## src/rtl/dmem_arbiter_if.sv

```systemverilog
// Bus bundle between the processor/loader masters, the arbiter and the data memory.
// The arbiter attaches through the slave modport; the master modport is the masters' and memory's view.
interface dmem_arbiter_if #(
   parameter int ADDR_W = 12,
   parameter int DATA_W = 32
);
   logic              p_req;
   logic              p_wren;
   logic [ADDR_W-1:0] p_addr;
   logic [DATA_W-1:0] p_data;
   logic              p_stall;
   logic              p_rvalid;
   logic [DATA_W-1:0] p_q;

   logic              d_req;
   logic              d_wren;
   logic [ADDR_W-1:0] d_addr;
   logic [DATA_W-1:0] d_data;
   logic              d_gnt;
   logic              d_rvalid;
   logic [DATA_W-1:0] d_q;

   logic [ADDR_W-1:0] address_dmem;
   logic [DATA_W-1:0] data;
   logic              wren;
   logic [DATA_W-1:0] q_dmem;

   modport slave (
      input  p_req, p_wren, p_addr, p_data,
      input  d_req, d_wren, d_addr, d_data,
      input  q_dmem,
      output p_stall, p_rvalid, p_q,
      output d_gnt, d_rvalid, d_q,
      output address_dmem, data, wren
   );

   modport master (
      output p_req, p_wren, p_addr, p_data,
      output d_req, d_wren, d_addr, d_data,
      output q_dmem,
      input  p_stall, p_rvalid, p_q,
      input  d_gnt, d_rvalid, d_q,
      input  address_dmem, data, wren
   );
endinterface

```

## src/rtl/dmem_arbiter.sv

```systemverilog
// Shares one data memory between the processor (priority) and a loader/debug master.
// The loader is guaranteed a slot after MAX_WAIT blocked cycles; read data returns one cycle after grant.
module dmem_arbiter #(
   parameter int ADDR_W   = 12,
   parameter int DATA_W   = 32,
   parameter int MAX_WAIT = 4
) (
   input logic           clock,
   input logic           reset,
   dmem_arbiter_if.slave bus
);
   localparam int CW = (MAX_WAIT < 1) ? 1 : $clog2(MAX_WAIT + 1);
   localparam logic [CW-1:0] MAX_CNT = CW'(MAX_WAIT);

   typedef enum logic [1:0] {
      OWN_NONE = 2'b00,
      OWN_P    = 2'b01,
      OWN_D    = 2'b10
   } owner_t;

   logic [CW-1:0]     wait_cnt_r;
   logic [CW-1:0]     wait_cnt_nxt_s;
   owner_t            rd_owner_r;
   owner_t            rd_owner_nxt_s;
   logic [DATA_W-1:0] p_q_r;
   logic [DATA_W-1:0] d_q_r;
   logic              force_s;
   logic              d_gnt_s;
   logic              p_gnt_s;
   logic [ADDR_W-1:0] addr_s;
   logic [DATA_W-1:0] data_s;
   logic              wren_s;

   // grant decision: processor first unless the loader has waited MAX_WAIT cycles
   always_comb begin
      force_s = bus.d_req & (wait_cnt_r == MAX_CNT);
      d_gnt_s = bus.d_req & (~bus.p_req | force_s);
      p_gnt_s = bus.p_req & ~d_gnt_s;
   end

   // memory-side mux; idle bus is driven to all zeros
   always_comb begin
      addr_s = {ADDR_W{1'b0}};
      data_s = {DATA_W{1'b0}};
      wren_s = 1'b0;
      if (d_gnt_s) begin
         addr_s = bus.d_addr;
         data_s = bus.d_data;
         wren_s = bus.d_wren;
      end else if (p_gnt_s) begin
         addr_s = bus.p_addr;
         data_s = bus.p_data;
         wren_s = bus.p_wren;
      end else begin
         wren_s = 1'b0;
      end
   end

   // next state: bounded-wait counter and owner of the read in flight
   always_comb begin
      wait_cnt_nxt_s = {CW{1'b0}};
      rd_owner_nxt_s = OWN_NONE;
      if (d_gnt_s || !bus.d_req) begin
         wait_cnt_nxt_s = {CW{1'b0}};
      end else if (wait_cnt_r == MAX_CNT) begin
         wait_cnt_nxt_s = MAX_CNT;
      end else begin
         wait_cnt_nxt_s = wait_cnt_r + CW'(1);
      end
      if (d_gnt_s && !bus.d_wren) begin
         rd_owner_nxt_s = OWN_D;
      end else if (p_gnt_s && !bus.p_wren) begin
         rd_owner_nxt_s = OWN_P;
      end else begin
         rd_owner_nxt_s = OWN_NONE;
      end
   end

   // state registers; memory data is stable here because dmem updates on the falling edge
   always_ff @(posedge clock or posedge reset) begin
      if (reset) begin
         wait_cnt_r <= {CW{1'b0}};
         rd_owner_r <= OWN_NONE;
         p_q_r      <= {DATA_W{1'b0}};
         d_q_r      <= {DATA_W{1'b0}};
      end else begin
         wait_cnt_r <= wait_cnt_nxt_s;
         rd_owner_r <= rd_owner_nxt_s;
         case (rd_owner_nxt_s)
            OWN_P:   p_q_r <= bus.q_dmem;
            OWN_D:   d_q_r <= bus.q_dmem;
            default: ;
         endcase
      end
   end

   assign bus.d_gnt        = d_gnt_s;
   assign bus.p_stall      = bus.p_req & ~p_gnt_s;
   assign bus.address_dmem = addr_s;
   assign bus.data         = data_s;
   assign bus.wren         = wren_s;
   assign bus.p_rvalid     = (rd_owner_r == OWN_P);
   assign bus.d_rvalid     = (rd_owner_r == OWN_D);
   assign bus.p_q          = p_q_r;
   assign bus.d_q          = d_q_r;
endmodule

```

## src/flat_wrapper.sv

```systemverilog
// flat-port wrapper written by rule: the top's interface ports become plain ports
module dmem_arbiter_flat 
#(
   parameter int ADDR_W   = 12,
   parameter int DATA_W   = 32,
   parameter int MAX_WAIT = 4
)
  (clock, reset, bus_p_req, bus_p_wren, bus_p_addr, bus_p_data, bus_d_req, bus_d_wren, bus_d_addr, bus_d_data, bus_q_dmem, bus_p_stall, bus_p_rvalid, bus_p_q, bus_d_gnt, bus_d_rvalid, bus_d_q, bus_address_dmem, bus_data, bus_wren);
  dmem_arbiter_if #(.ADDR_W(ADDR_W), .DATA_W(DATA_W)) bus_i ();
  input logic clock;
  input logic reset;
  input wire logic [$bits(bus_i.p_req)-1:0] bus_p_req;
  input wire logic [$bits(bus_i.p_wren)-1:0] bus_p_wren;
  input wire logic [$bits(bus_i.p_addr)-1:0] bus_p_addr;
  input wire logic [$bits(bus_i.p_data)-1:0] bus_p_data;
  input wire logic [$bits(bus_i.d_req)-1:0] bus_d_req;
  input wire logic [$bits(bus_i.d_wren)-1:0] bus_d_wren;
  input wire logic [$bits(bus_i.d_addr)-1:0] bus_d_addr;
  input wire logic [$bits(bus_i.d_data)-1:0] bus_d_data;
  input wire logic [$bits(bus_i.q_dmem)-1:0] bus_q_dmem;
  output wire logic [$bits(bus_i.p_stall)-1:0] bus_p_stall;
  output wire logic [$bits(bus_i.p_rvalid)-1:0] bus_p_rvalid;
  output wire logic [$bits(bus_i.p_q)-1:0] bus_p_q;
  output wire logic [$bits(bus_i.d_gnt)-1:0] bus_d_gnt;
  output wire logic [$bits(bus_i.d_rvalid)-1:0] bus_d_rvalid;
  output wire logic [$bits(bus_i.d_q)-1:0] bus_d_q;
  output wire logic [$bits(bus_i.address_dmem)-1:0] bus_address_dmem;
  output wire logic [$bits(bus_i.data)-1:0] bus_data;
  output wire logic [$bits(bus_i.wren)-1:0] bus_wren;
  assign bus_i.p_req = bus_p_req;
  assign bus_i.p_wren = bus_p_wren;
  assign bus_i.p_addr = bus_p_addr;
  assign bus_i.p_data = bus_p_data;
  assign bus_i.d_req = bus_d_req;
  assign bus_i.d_wren = bus_d_wren;
  assign bus_i.d_addr = bus_d_addr;
  assign bus_i.d_data = bus_d_data;
  assign bus_i.q_dmem = bus_q_dmem;
  assign bus_p_stall = bus_i.p_stall;
  assign bus_p_rvalid = bus_i.p_rvalid;
  assign bus_p_q = bus_i.p_q;
  assign bus_d_gnt = bus_i.d_gnt;
  assign bus_d_rvalid = bus_i.d_rvalid;
  assign bus_d_q = bus_i.d_q;
  assign bus_address_dmem = bus_i.address_dmem;
  assign bus_data = bus_i.data;
  assign bus_wren = bus_i.wren;
  dmem_arbiter #(.ADDR_W(ADDR_W), .DATA_W(DATA_W), .MAX_WAIT(MAX_WAIT)) u_core (.clock(clock), .reset(reset), .bus(bus_i));
endmodule
```

## config.mk

```make
export PLATFORM = asap7
export DESIGN_NAME = dmem_arbiter_flat
export DESIGN_NICKNAME = d
export VERILOG_FILES = /design/src/rtl/dmem_arbiter_if.sv /design/src/rtl/dmem_arbiter.sv /design/src/flat_wrapper.sv
export SDC_FILE = /design/constraint.sdc
export NUM_CORES = 1
export LEC_CHECK = 0
export BUFFER_PORTS_ARGS = -buffer_cell BUFx4_ASAP7_75t_R
export CORE_MARGIN = 1
export CORE_UTILIZATION = 40
export CORNER = BC
export DETAILED_ROUTE_END_ITERATION = 16
export PLACE_DENSITY = 0.7
export SLEW_MARGIN = 10
export SYNTH_ARGS = -nofsm -noshare
export SYNTH_HDL_FRONTEND = slang
export SYNTH_SLANG_ARGS = --single-unit
```

## constraint.sdc

```tcl
# times in ps, capacitances in fF
create_clock -name clock -period 240 [get_ports clock]
set_input_delay 24 -clock clock [delete_from_list [all_inputs] [get_ports clock]]
set_output_delay 24 -clock clock [all_outputs]
set_load 10 [all_outputs]
```

Yosys cells after proc, flatten, opt, wreduce, memory -nomap -nowiden. Cells that the tools add are included.

Input bits: 126. Word-level logic and storage cells: 34. Output and inout port bits: 113. Flip-flop bits (word level): 69.

Equality and inequality tests: 5. Add/sub/neg operators: 1. Reductions and logical operators: 6. Mux-type cells: 10. Bitwise operators: 8.

Operators by type and width (count): $mux W32 (2); $mux W12 (2); $mux W3 (2); $and A1 B1 Y1 (4); $eq A2 B1 Y1 const B (2); $eq A2 B2 Y1 const B (2); $add A3 B1 Y3 const B (1); $eq A3 B3 Y1 const B (1); $logic_not A1 Y1 (3); $mux W1 (3); $not A1 Y1 (3); $logic_and A1 B1 Y1 (2); $mux W2 (1); $logic_or A1 B1 Y1 (1); $or A1 B1 Y1 (1).

Logic depth before layout (Yosys ltp). Gate-level depths: netlist (run 1).

Word-level depth: 10. Mapped depth: 6. Depth with buffers taken out: 4.

Worst setup path before layout (run 1). OpenSTA, ideal clock, no wires.

Kind: register to output. From: register u_core.wait_cnt_r[0]. To: output port bus_data[22]. Buffers on the path: 2. Data arrival time: 183.8 ps. Path slack: 32.2 ps. Data required time: 216.0 ps. Cell stages (with the launch flop): 6. Path through: DFFASRHQNx1 > AND2x4 > AO32x1 > BUFx6f > BUFx3 > AO22x1.

Cells in the longest elaborated chain, start to end: 8.

RTL lines: from (decl) (line dmem_arbiter.sv:21) `logic [CW-1:0] wait_cnt_r;`; from (signal assigned) (line dmem_arbiter.sv:82) `wait_cnt_r <= {CW{1'b0}};`; from (signal assigned) (line dmem_arbiter.sv:87) `wait_cnt_r <= wait_cnt_nxt_s;`; $eq A3 B3 Y1 * (line dmem_arbiter.sv:36) `force_s = bus.d_req & (wait_cnt_r == MAX_CNT);`; $and A1 B1 Y1 * (line dmem_arbiter.sv:36); $or A1 B1 Y1 * (line dmem_arbiter.sv:37) `d_gnt_s = bus.d_req & (~bus.p_req | force_s);`; $and A1 B1 Y1 * (line dmem_arbiter.sv:37); named net bus_d_gnt (line flat_wrapper.sv:24) `output wire logic [$bits(bus_i.d_gnt)-1:0] bus_d_gnt;`; $not A1 Y1 (line dmem_arbiter.sv:38) `p_gnt_s = bus.p_req & ~d_gnt_s;`; $and A1 B1 Y1 (line dmem_arbiter.sv:38); $mux W32 (line dmem_arbiter.sv:50) `end else if (p_gnt_s) begin`; $mux W32 * (line dmem_arbiter.sv:46) `if (d_gnt_s) begin`; to (decl) (line flat_wrapper.sv:28) `output wire logic [$bits(bus_i.data)-1:0] bus_data;`.

The timed path passes the listed nets; every way through them passes the cells marked *.

Worst setup path after layout (run 1).
From: register u_core.wait_cnt_r[0]. To: output port bus_data[0].

Cells in the longest elaborated chain, start to end: 8.

RTL lines (line): $eq A3 B3 Y1 * (dmem_arbiter.sv:36); $and A1 B1 Y1 * (dmem_arbiter.sv:36); $or A1 B1 Y1 * (dmem_arbiter.sv:37); $and A1 B1 Y1 * (dmem_arbiter.sv:37); $not A1 Y1 (dmem_arbiter.sv:38); $and A1 B1 Y1 (dmem_arbiter.sv:38); $mux W32 (dmem_arbiter.sv:50); $mux W32 * (dmem_arbiter.sv:46).

Mark *: on every way between the ends. The rest lies on a longest branch, timed or not.

==> results of run 1 <==
## kinds of logic after synthesis
| kind of cell | share of synthesized area |
|---|---|
| XOR/XNOR | 0.003064 |
| buffers and inverters | 0.1128 |
| AND/OR/NAND/NOR | 0.07604 |
| other | 0.0008357 |
| flip-flops | 0.4997 |
| AO/OA/AOI/OAI | 0.3075 |
## per-layer routing
metal / up-vias / part of all wire
M1: 1850 / -
M2: 2739 / 0.36
M3: 497 / 0.43
M4: 155 / 0.14
M5: 0 / 0.078
M6: 0 / 0
M7: - / 0
## cell type report
type	count	area, sq um
clock buffer	12	1.618
clock inverter	4	0.6124
fill	663	39.07
inverter	71	3.135
multi-input combinational	190	20.79
sequential	69	26.16
tap	84	2.449
tie	69	3.018
timing repair buffer	303	32.35
## worst register-to-register path, delay by kind of cell, from the launching register on
| family | cells | stage delay [ps] |
|---|---|---|
| AOI/OAI and AO/OA | 2 | 81 |
| buffers and inverters | 1 | 24 |
| DFF | 1 | 46 |
| and+or+nand+nor | 2 | 60 |
## per-stage QoR
step | hold WS, ps | setup slack, ps
after CTS | 3.458 | -0.3887
after floorplan | 22.79 | 32.23
after global routing | 4.167 | -6.649
after global placement | 42.86 | 10.61
final | 6.107 | -1.021
after detailed placement | 42.91 | 7.991
## cell usage after synthesis
master	number	area, sq um
INVx1	71	3.106
AND2x2	1	0.08748
XOR2x2	1	0.1604
NAND2x2	1	0.1458
AO21x1	32	2.799
BUFx3	4	0.3499
BUFx6f	6	0.8748
AO22x1	25	3.281
TIEHIx1	1	0.04374
OAI21x1	1	0.1166
AND4x1	1	0.1021
OR3x1	32	2.799
BUFx12f	1	0.2624
AND3x1	4	0.3499
AO32x1	1	0.1166
AND2x4	1	0.1458
BUFx2	18	1.312
DFFASRHQNx1	69	26.16
OR2x2	1	0.08748
NOR2x1	3	0.2624
AO31x2	1	0.2333
OA21x2	65	6.634
AO22x2	20	2.916
## state kept, by name (all words and copies together) (netlist names)
register           flops
u_core.bus.d_q        32
u_core.bus.p_q        32
u_core.wait_cnt_r      3
u_core.rd_owner_r      2
## power by group
part / internal (uW) / switching [uW]
clock network: 186 / 172
logic: 356 / 477
registers: 454 / 19.0
total: 997 / 668
## worst paths after layout
check / slack (ps) / endpoint / cells past startpoint / from
min reg2reg: 49 / u_core.bus.p_q[24] / 2 / u_core.bus.p_q[24]
max: -1 / bus_data[0] / 6 / u_core.wait_cnt_r[0]
max in group asynchronous: 191 / u_core.bus.d_q[25] / 4 / reset
min in group asynchronous: 10 / u_core.rd_owner_r[0] / 4 / reset
min: 6 / u_core.bus.d_q[15] / 3 / bus_q_dmem[15]
max reg2reg: 17 / u_core.bus.d_q[24] / 5 / u_core.wait_cnt_r[0]
## timing repair
action	CTS	global route
hold buffers	35	1
cloned	3	5
setup buffers	5	7
hold endpoints to repair	34	6
resized for setup	34	110
pin swaps	1	17
endpoints found under the setup margin	46	45
==> impl_metrics.toml, run 1 <==
[logic_synthesis]
yosysWarnings = 1
netlist_area_sq_um = 52.34
synthCells = 360
yosysSeqAreaShare = 0.4997
ys_ff_latch = 69
avgSynthCellArea_sq_um = 0.1454
synth_cell_types = 23

[sta]
rsz0062_at_grt = "true"
finClkSkew_ps = 2.752
min_period_ps = 241.0
hold_violations = 0
fmax_ghz = 4.149
final.setup.worst_slack_ps = -1.021
drv_slew = 0
setup_violations = 4
relSlewSlack = 0.6386
fin_tns_setup_ps = -1.178
fin_crit_sh = 1.004
worst_pin_slew_ps = 115.6

[final_layout]
final_common_cell = "BUFx4"
final_util = 0.6976
area_growth_pct = 72.20
post_route_cells_drive_above_1_share = 0.6128
diodes = 0
nets = 839
stdcell_area_sq_um = 90.13
final_cells = 802
mostFrequentLayoutCells = "BUFx4 (204), INVx1 (69), DFFASRHQNx1 (69), TIEHIx1 (69), OA21x2 (65)"

[placed_design]
port_buffers = 238
hpwlAfterDp_um = 1217
post_dp_cell_area_sq_um = 80.39
gp_congestion = 0.5927
dp_cells = 731

[routing]
wirelength_um = 1752
dr.pass1.iters = 2
drc = 0
wl_m3_um = 753
ant_nets = 0
wire_per_inst_um = 2.185
vias = 5241
m4_length_um = 239
viasPerCell = 6.535
drt-initial-drc-count = 128
wl_m2_um = 623

[floorplan]
dieArea_sq_um = 180.6
num_rows = 42
die_w_um = 13.44
start_util = 0.4051
io_pins = 239
die-height_um = 13.44
core_area_sq_um = 129.2

[setup_path]
slowest_stage = "DFFASRHQNx1"
path_max_fanout = 6
critPathMaxStageDelay_ps = 46
crit_top_cell = "BUFx6f"
cp_top_family = "compound AO/OA/AOI/OAI gates"
critPathRequiredTime_ps = 216
crit_type = "flop to output pin"
crit_chain = "AND2x4 -> AO32x2 -> BUFx6f -> BUFx12f -> AO22x2 -> BUFx6f"
start_kind = "flop"
cp_data_arrival_time_ps = 217
end_kind = "output pin"
critPathBufInv = 3

[grt]
grt_pass1_vias = 4793
grt_max_degree = 70
busiest_layer = "M2"
grt_pass1_wl_um = 2531
grt_overflow = 0
grt_usage = 0.1115
m4_usage = 0.04770
globalRoutem3Util = 0.2035
use_m2 = 0.2533

[status]
violations = "setup timing"
status = "finished, violations left"

[clock_tree]
cts.sinks = 69
cts_root_buffer = "BUFx4"
cts_tree = "built"
htreeDepth = 3
cts_buffers = 9
clock_latency_ps = 46
clk_path_buf_depth = 2
clk_pin_slew_ps = 19

[pwr]
power_uw = 1664
vdd_drop_max_v = 0.005706
p_leak_uw = 0.05015
powerDensity_mw_per_mm2 = 18470

[hold_path]
hold_class = "input pin to flop"

[flow_run]
maxCapViolCount = 0
Power figures use the tool's default switching activity.
==> run 2, diff against run 1 <==
CTS_BUF_LIST = BUFx4_ASAP7_75t_R BUFx8_ASAP7_75t_R   (was unset)
==> impl_metrics.toml, run 2 (synthesis gave the netlist of run 1 again) <==
[placed_design]
place_ws_ps = 7.991
gp_congestion = 0.5927
dp_cells = 731
port_buffers = 238
hpwlAfterDp_um = 1217

[sta]
fin_crit_sh = 1.003
fmax_ghz = 4.153
hold_violations = 0
rsz0062_at_grt = "true"
setup_violations = 2
final.setup.worst_slack_ps = -0.7859
worst_pin_slew_ps = 116.8
finClkSkew_ps = 2.791
drv_slew = 0
min_period_ps = 240.8
relSlewSlack = 0.6351

[pwr]
p_seq_frac = 0.299
p_sw_uw = 666.8
p_leak_uw = 0.04956
clkPwrFrac = 0.175
vdd_drop_max_v = 0.005203
combPwrFrac = 0.526
powerDensity_mw_per_mm2 = 17680
p_int_uw = 917.3
swShare = 0.4209

[routing]
drt-initial-drc-count = 105
m4_length_um = 240
wl_m3_um = 751
dr.pass1.iters = 2
drc = 0
viasPerCell = 6.480
ant_nets = 0
wl_m2_um = 616
wire_per_inst_um = 2.178
vias = 5197
wirelength_um = 1747

[final_layout]
mostFrequentLayoutCells = "BUFx4 (204), INVx1 (69), DFFASRHQNx1 (69), TIEHIx1 (69), OA21x2 (65)"
fillers = 663
final_common_cell = "BUFx4"
multi_input_area_sq_um = 20.79
nets = 839
final_cells = 802
area_growth_pct = 71.20
regArea_sq_um = 26.16
post_route_cells_drive_above_1_share = 0.6128
diodes = 0

[floorplan]
io_pins = 239
start_util = 0.4051
die_w_um = 13.44
dieArea_sq_um = 180.6
num_rows = 42
core_area_sq_um = 129.2
die-height_um = 13.44

[hold_path]
hold_class = "input pin to flop"

[clock_tree]
cts_root_buffer = "BUFx4"
cts_tree = "built"
cts_buffers = 9
cts.sinks = 69
clock_latency_ps = 46
clk_pin_slew_ps = 17
clk_path_buf_depth = 2
htreeDepth = 3

[grt]
grt_pass1_vias = 4797
grt_pass1_wl_um = 2530
grt_usage = 0.1112
grt_max_degree = 70
grt_overflow = 0

[status]
status = "finished, violations left"
violations = "setup timing"

[setup_path]
start_kind = "flop"
cp_top_family = "compound AO/OA/AOI/OAI gates"
path_max_fanout = 6
crit_chain = "AND2x4 -> AO32x2 -> BUFx6f -> BUFx12f -> AO22x2 -> BUFx6f"
slowest_stage = "DFFASRHQNx1"
crit_type = "flop to output pin"
critPathBufInv = 3
end_kind = "output pin"
crit_top_cell = "BUFx6f"
critPathRequiredTime_ps = 216
cp_data_arrival_time_ps = 217
critPathMaxStageDelay_ps = 46

[flow_run]
maxCapViolCount = 0
run 2: layout make-up:
| class | instances | area share |
|---|---|---|
| tie cells | 69 | 0.03368 |
| well taps | 84 | 0.02733 |
| inverters | 71 | 0.03498 |
| clock buffers | 9 | 0.01025 |
| multi-input cells | 190 | 0.2320 |
| clock inverters | 7 | 0.008786 |
| repair buffers | 303 | 0.3610 |
| flip-flops and latches | 69 | 0.2919 |
run 2: metrics by stage:
stage                     hold WS (ps)  cell area (sq um)  power (uW)  setup TNS (ps)    util
final                            6.497              89.61        1584         -0.8941  0.6935
after global routing             4.760              89.61        1626          -174.4  0.6935
after CTS                        3.975              86.14        1554         -0.7320  0.6667
after detailed placement         42.91              80.39        1258               0  0.6222
after global placement           42.86              80.39        1255               0  0.6222
after floorplan                  22.79              55.32        1011               0       -
run 2: power groups by stage:
stage / registers [uW] / clock network (uW) / logic, uW
after detailed placement: 484 / 0 / 775
after floorplan: 483 / 0 / 527
after global routing: 476 / 296 / 855
after CTS: 473 / 281 / 800
after global placement: 483 / 0 / 772
final: 473 / 278 / 833
run 2: what timing repair did:
item / in CTS / in global routing
cloned: 3 / 5
setup buffers: 5 / 7
hold buffers: 35 / 1
endpoints found under the setup margin: 46 / 45
pin swaps: 1 / 18
resized for setup: 33 / 111
endpoints found under the hold margin: 34 / 6
run 2: path summary, 6_finish.rpt:
path | from | endpoint | slack, ps | depth (start not counted)
min in group asynchronous | reset | u_core.rd_owner_r[0] | 10 | 4
worst max register to register | u_core.wait_cnt_r[0] | u_core.bus.d_q[31] | 17 | 5
max in group asynchronous | reset | u_core.bus.d_q[25] | 190 | 4
worst min-delay path | bus_p_req | u_core.wait_cnt_r[2] | 6 | 3
worst max-delay path | u_core.wait_cnt_r[0] | bus_data[0] | -0.8 | 6
worst min register to register | u_core.bus.p_q[24] | u_core.bus.p_q[24] | 49 | 2
run 2: tightest hold or removal path, cell delays in order:
cell and delay (ps):
BUFx4 17, BUFx2 14, AND4x1 11
run 2: layer usage:
| layer | part of all wire | GRT usage | up-vias |
|---|---|---|---|
| M1 | - | - | 1850 |
| M2 | 0.35 | 0.2535 | 2682 |
| M3 | 0.43 | 0.2041 | 508 |
| M4 | 0.14 | 0.04504 | 155 |
| M5 | 0.079 | 0.04803 | 2 |
| M6 | 0 | 0 | 0 |
| M7 | 0 | 0 | - |
==> run 3, diff against run 2 <==
CORE_ASPECT_RATIO = 2   (was unset)
==> impl_metrics.toml, run 3 (synthesis gave the netlist of run 1 again) <==
[routing]
wirelength_um = 1755
drc = 0
dr.pass1.iters = 4
viasPerCell = 5.934
vias = 4979
ant_nets = 0
drt-initial-drc-count = 62
wire_per_inst_um = 2.092

[setup_path]
r2r_start = "u_core.wait_cnt_r[0]"
cp_data_arrival_time_ps = 216
cp-startpoint = "u_core.wait_cnt_r[0]"
end_kind = "output pin"
start_kind = "flop"
crit_type = "flop to output pin"
path_max_fanout = 7
critPathRequiredTime_ps = 216

[clock_tree]
htreeDepth = 3
cts_root_buffer = "BUFx4"
cts.sinks = 69
cts_buffers = 9
clk_path_buf_depth = 2
clock_latency_ps = 47
clk_pin_slew_ps = 18
cts_tree = "built"

[floorplan]
start_util = 0.4084
io_pins = 239
core_area_sq_um = 128.2
dieArea_sq_um = 183.4
die_w_um = 10.09
die-height_um = 18.18
num_rows = 59

[grt]
grt_max_degree = 52
grt_overflow = 0
grt_usage = 0.1080
grt_pass1_vias = 4703
grt_pass1_wl_um = 2464

[pwr]
powerDensity_mw_per_mm2 = 17510
p_int_uw = 932.5
combPwrFrac = 0.526
p_leak_uw = 0.05019
vdd_drop_max_v = 0.004836
p_seq_frac = 0.297
clkPwrFrac = 0.177
swShare = 0.4135
p_sw_uw = 657.6

[sta]
min_period_ps = 240.0
worst_pin_slew_ps = 106.0
drv_slew = 0
relSlewSlack = 0.6688
rsz0062_at_grt = "true"
finClkSkew_ps = 2.906
hold_violations = 0
fmax_ghz = 4.167
hold_ws_ps = 5.947
fin_crit_sh = 1.000
setup_violations = 0
fin_tns_setup_ps = 0

[final_layout]
mostFrequentLayoutCells = "BUFx4 (203), INVx1 (69), DFFASRHQNx1 (69), TIEHIx1 (69), OA21x2 (65)"
post_route_cells_drive_above_1_share = 0.6144
stdcell_area_sq_um = 90.83
area_growth_pct = 73.54
final_cells = 839
final_util = 0.7087
nets = 842
fillers = 664
final_common_cell = "BUFx4"
diodes = 0

[placed_design]
dp_cells = 767
gp_congestion = 0.5454
port_buffers = 238
post_dp_cell_area_sq_um = 81.68
hpwlAfterDp_um = 1283

[hold_path]
hold_class = "input pin to flop"
hp-start = "bus_p_req"

[status]
status = "finished, final reports clean"

[flow_run]
maxCapViolCount = 0
[run 3: cell count changes in the layout (fill, tap and decap cells not counted), sizes merged]
cell     previous run  this run
BUF               312       316
CKINVDC             1         0
[run 3: what timing repair did]
action                                 4_1_cts  5_1_grt
setup endpoints to repair                   46       45
pin swaps                                    1        9
endpoints found under the hold margin       52        0
cloned                                       1        9
setup buffers                                5        5
hold buffers                                36        0
resized for setup                           28      110
[run 3: layout make-up]
cell class | count | area, sq um | area share
clock buffer | 10 | 1.094 | 0.01204
clock inverter | 6 | 0.4520 | 0.004976
inverter | 71 | 3.135 | 0.03451
multi-input combinational | 190 | 20.79 | 0.2289
sequential | 69 | 26.16 | 0.2880
tap | 118 | 3.441 | 0.03788
tie | 69 | 3.018 | 0.03323
timing repair buffer | 306 | 32.75 | 0.3605
[run 3: worst max-delay path: stages (launching register included)]
cell,delay (ps)
DFFASRHQNx1,46
AND2x4,19
AO32x2,38
BUFx3,24
AO22x2,21
BUFx4f,18
[run 3: through the flow]
stage / power, uW / setup slack (ps)
detailed placement: 1261 / 22.70
floorplan: 1011 / 32.23
global route: 1627 / -6.409
CTS: 1559 / 1.050
finish: 1590 / 0.009423
global placement: 1258 / 27.19
[run 3: final timing paths]
path,end,slack [ps],cells after the start
max,bus_data[13],0.009,5
min,u_core.wait_cnt_r[2],6,3
max reg2reg,u_core.bus.d_q[9],33,6
min reg2reg,u_core.bus.p_q[2],49,2
max in group asynchronous,u_core.bus.p_q[14],156,4
min in group asynchronous,u_core.bus.p_q[10],7,3
[run 3: per-layer routing]
layer / share of wire / wire (um) / vias up / GRT usage
M1: - / - / 1856 / -
M2: 0.31 / 551 / 2637 / 0.2099
M3: 0.52 / 915 / 386 / 0.2371
M4: 0.12 / 208 / 100 / 0.04261
M5: 0.045 / 79 / 0 / 0.03617
M6: 0 / 0 / 0 / 0
M7: 0 / 0 / - / 0
[run 3: power by group through the flow]
stage	Sequential [uW]	Clock [uW]	Combinational [uW]
6_report	473	282	836
3_5_place_dp	484	0	778
3_3_place_gp	483	0	775
2_1_floorplan	483	0	527
5_1_grt	475	296	856
4_1_cts	473	285	800
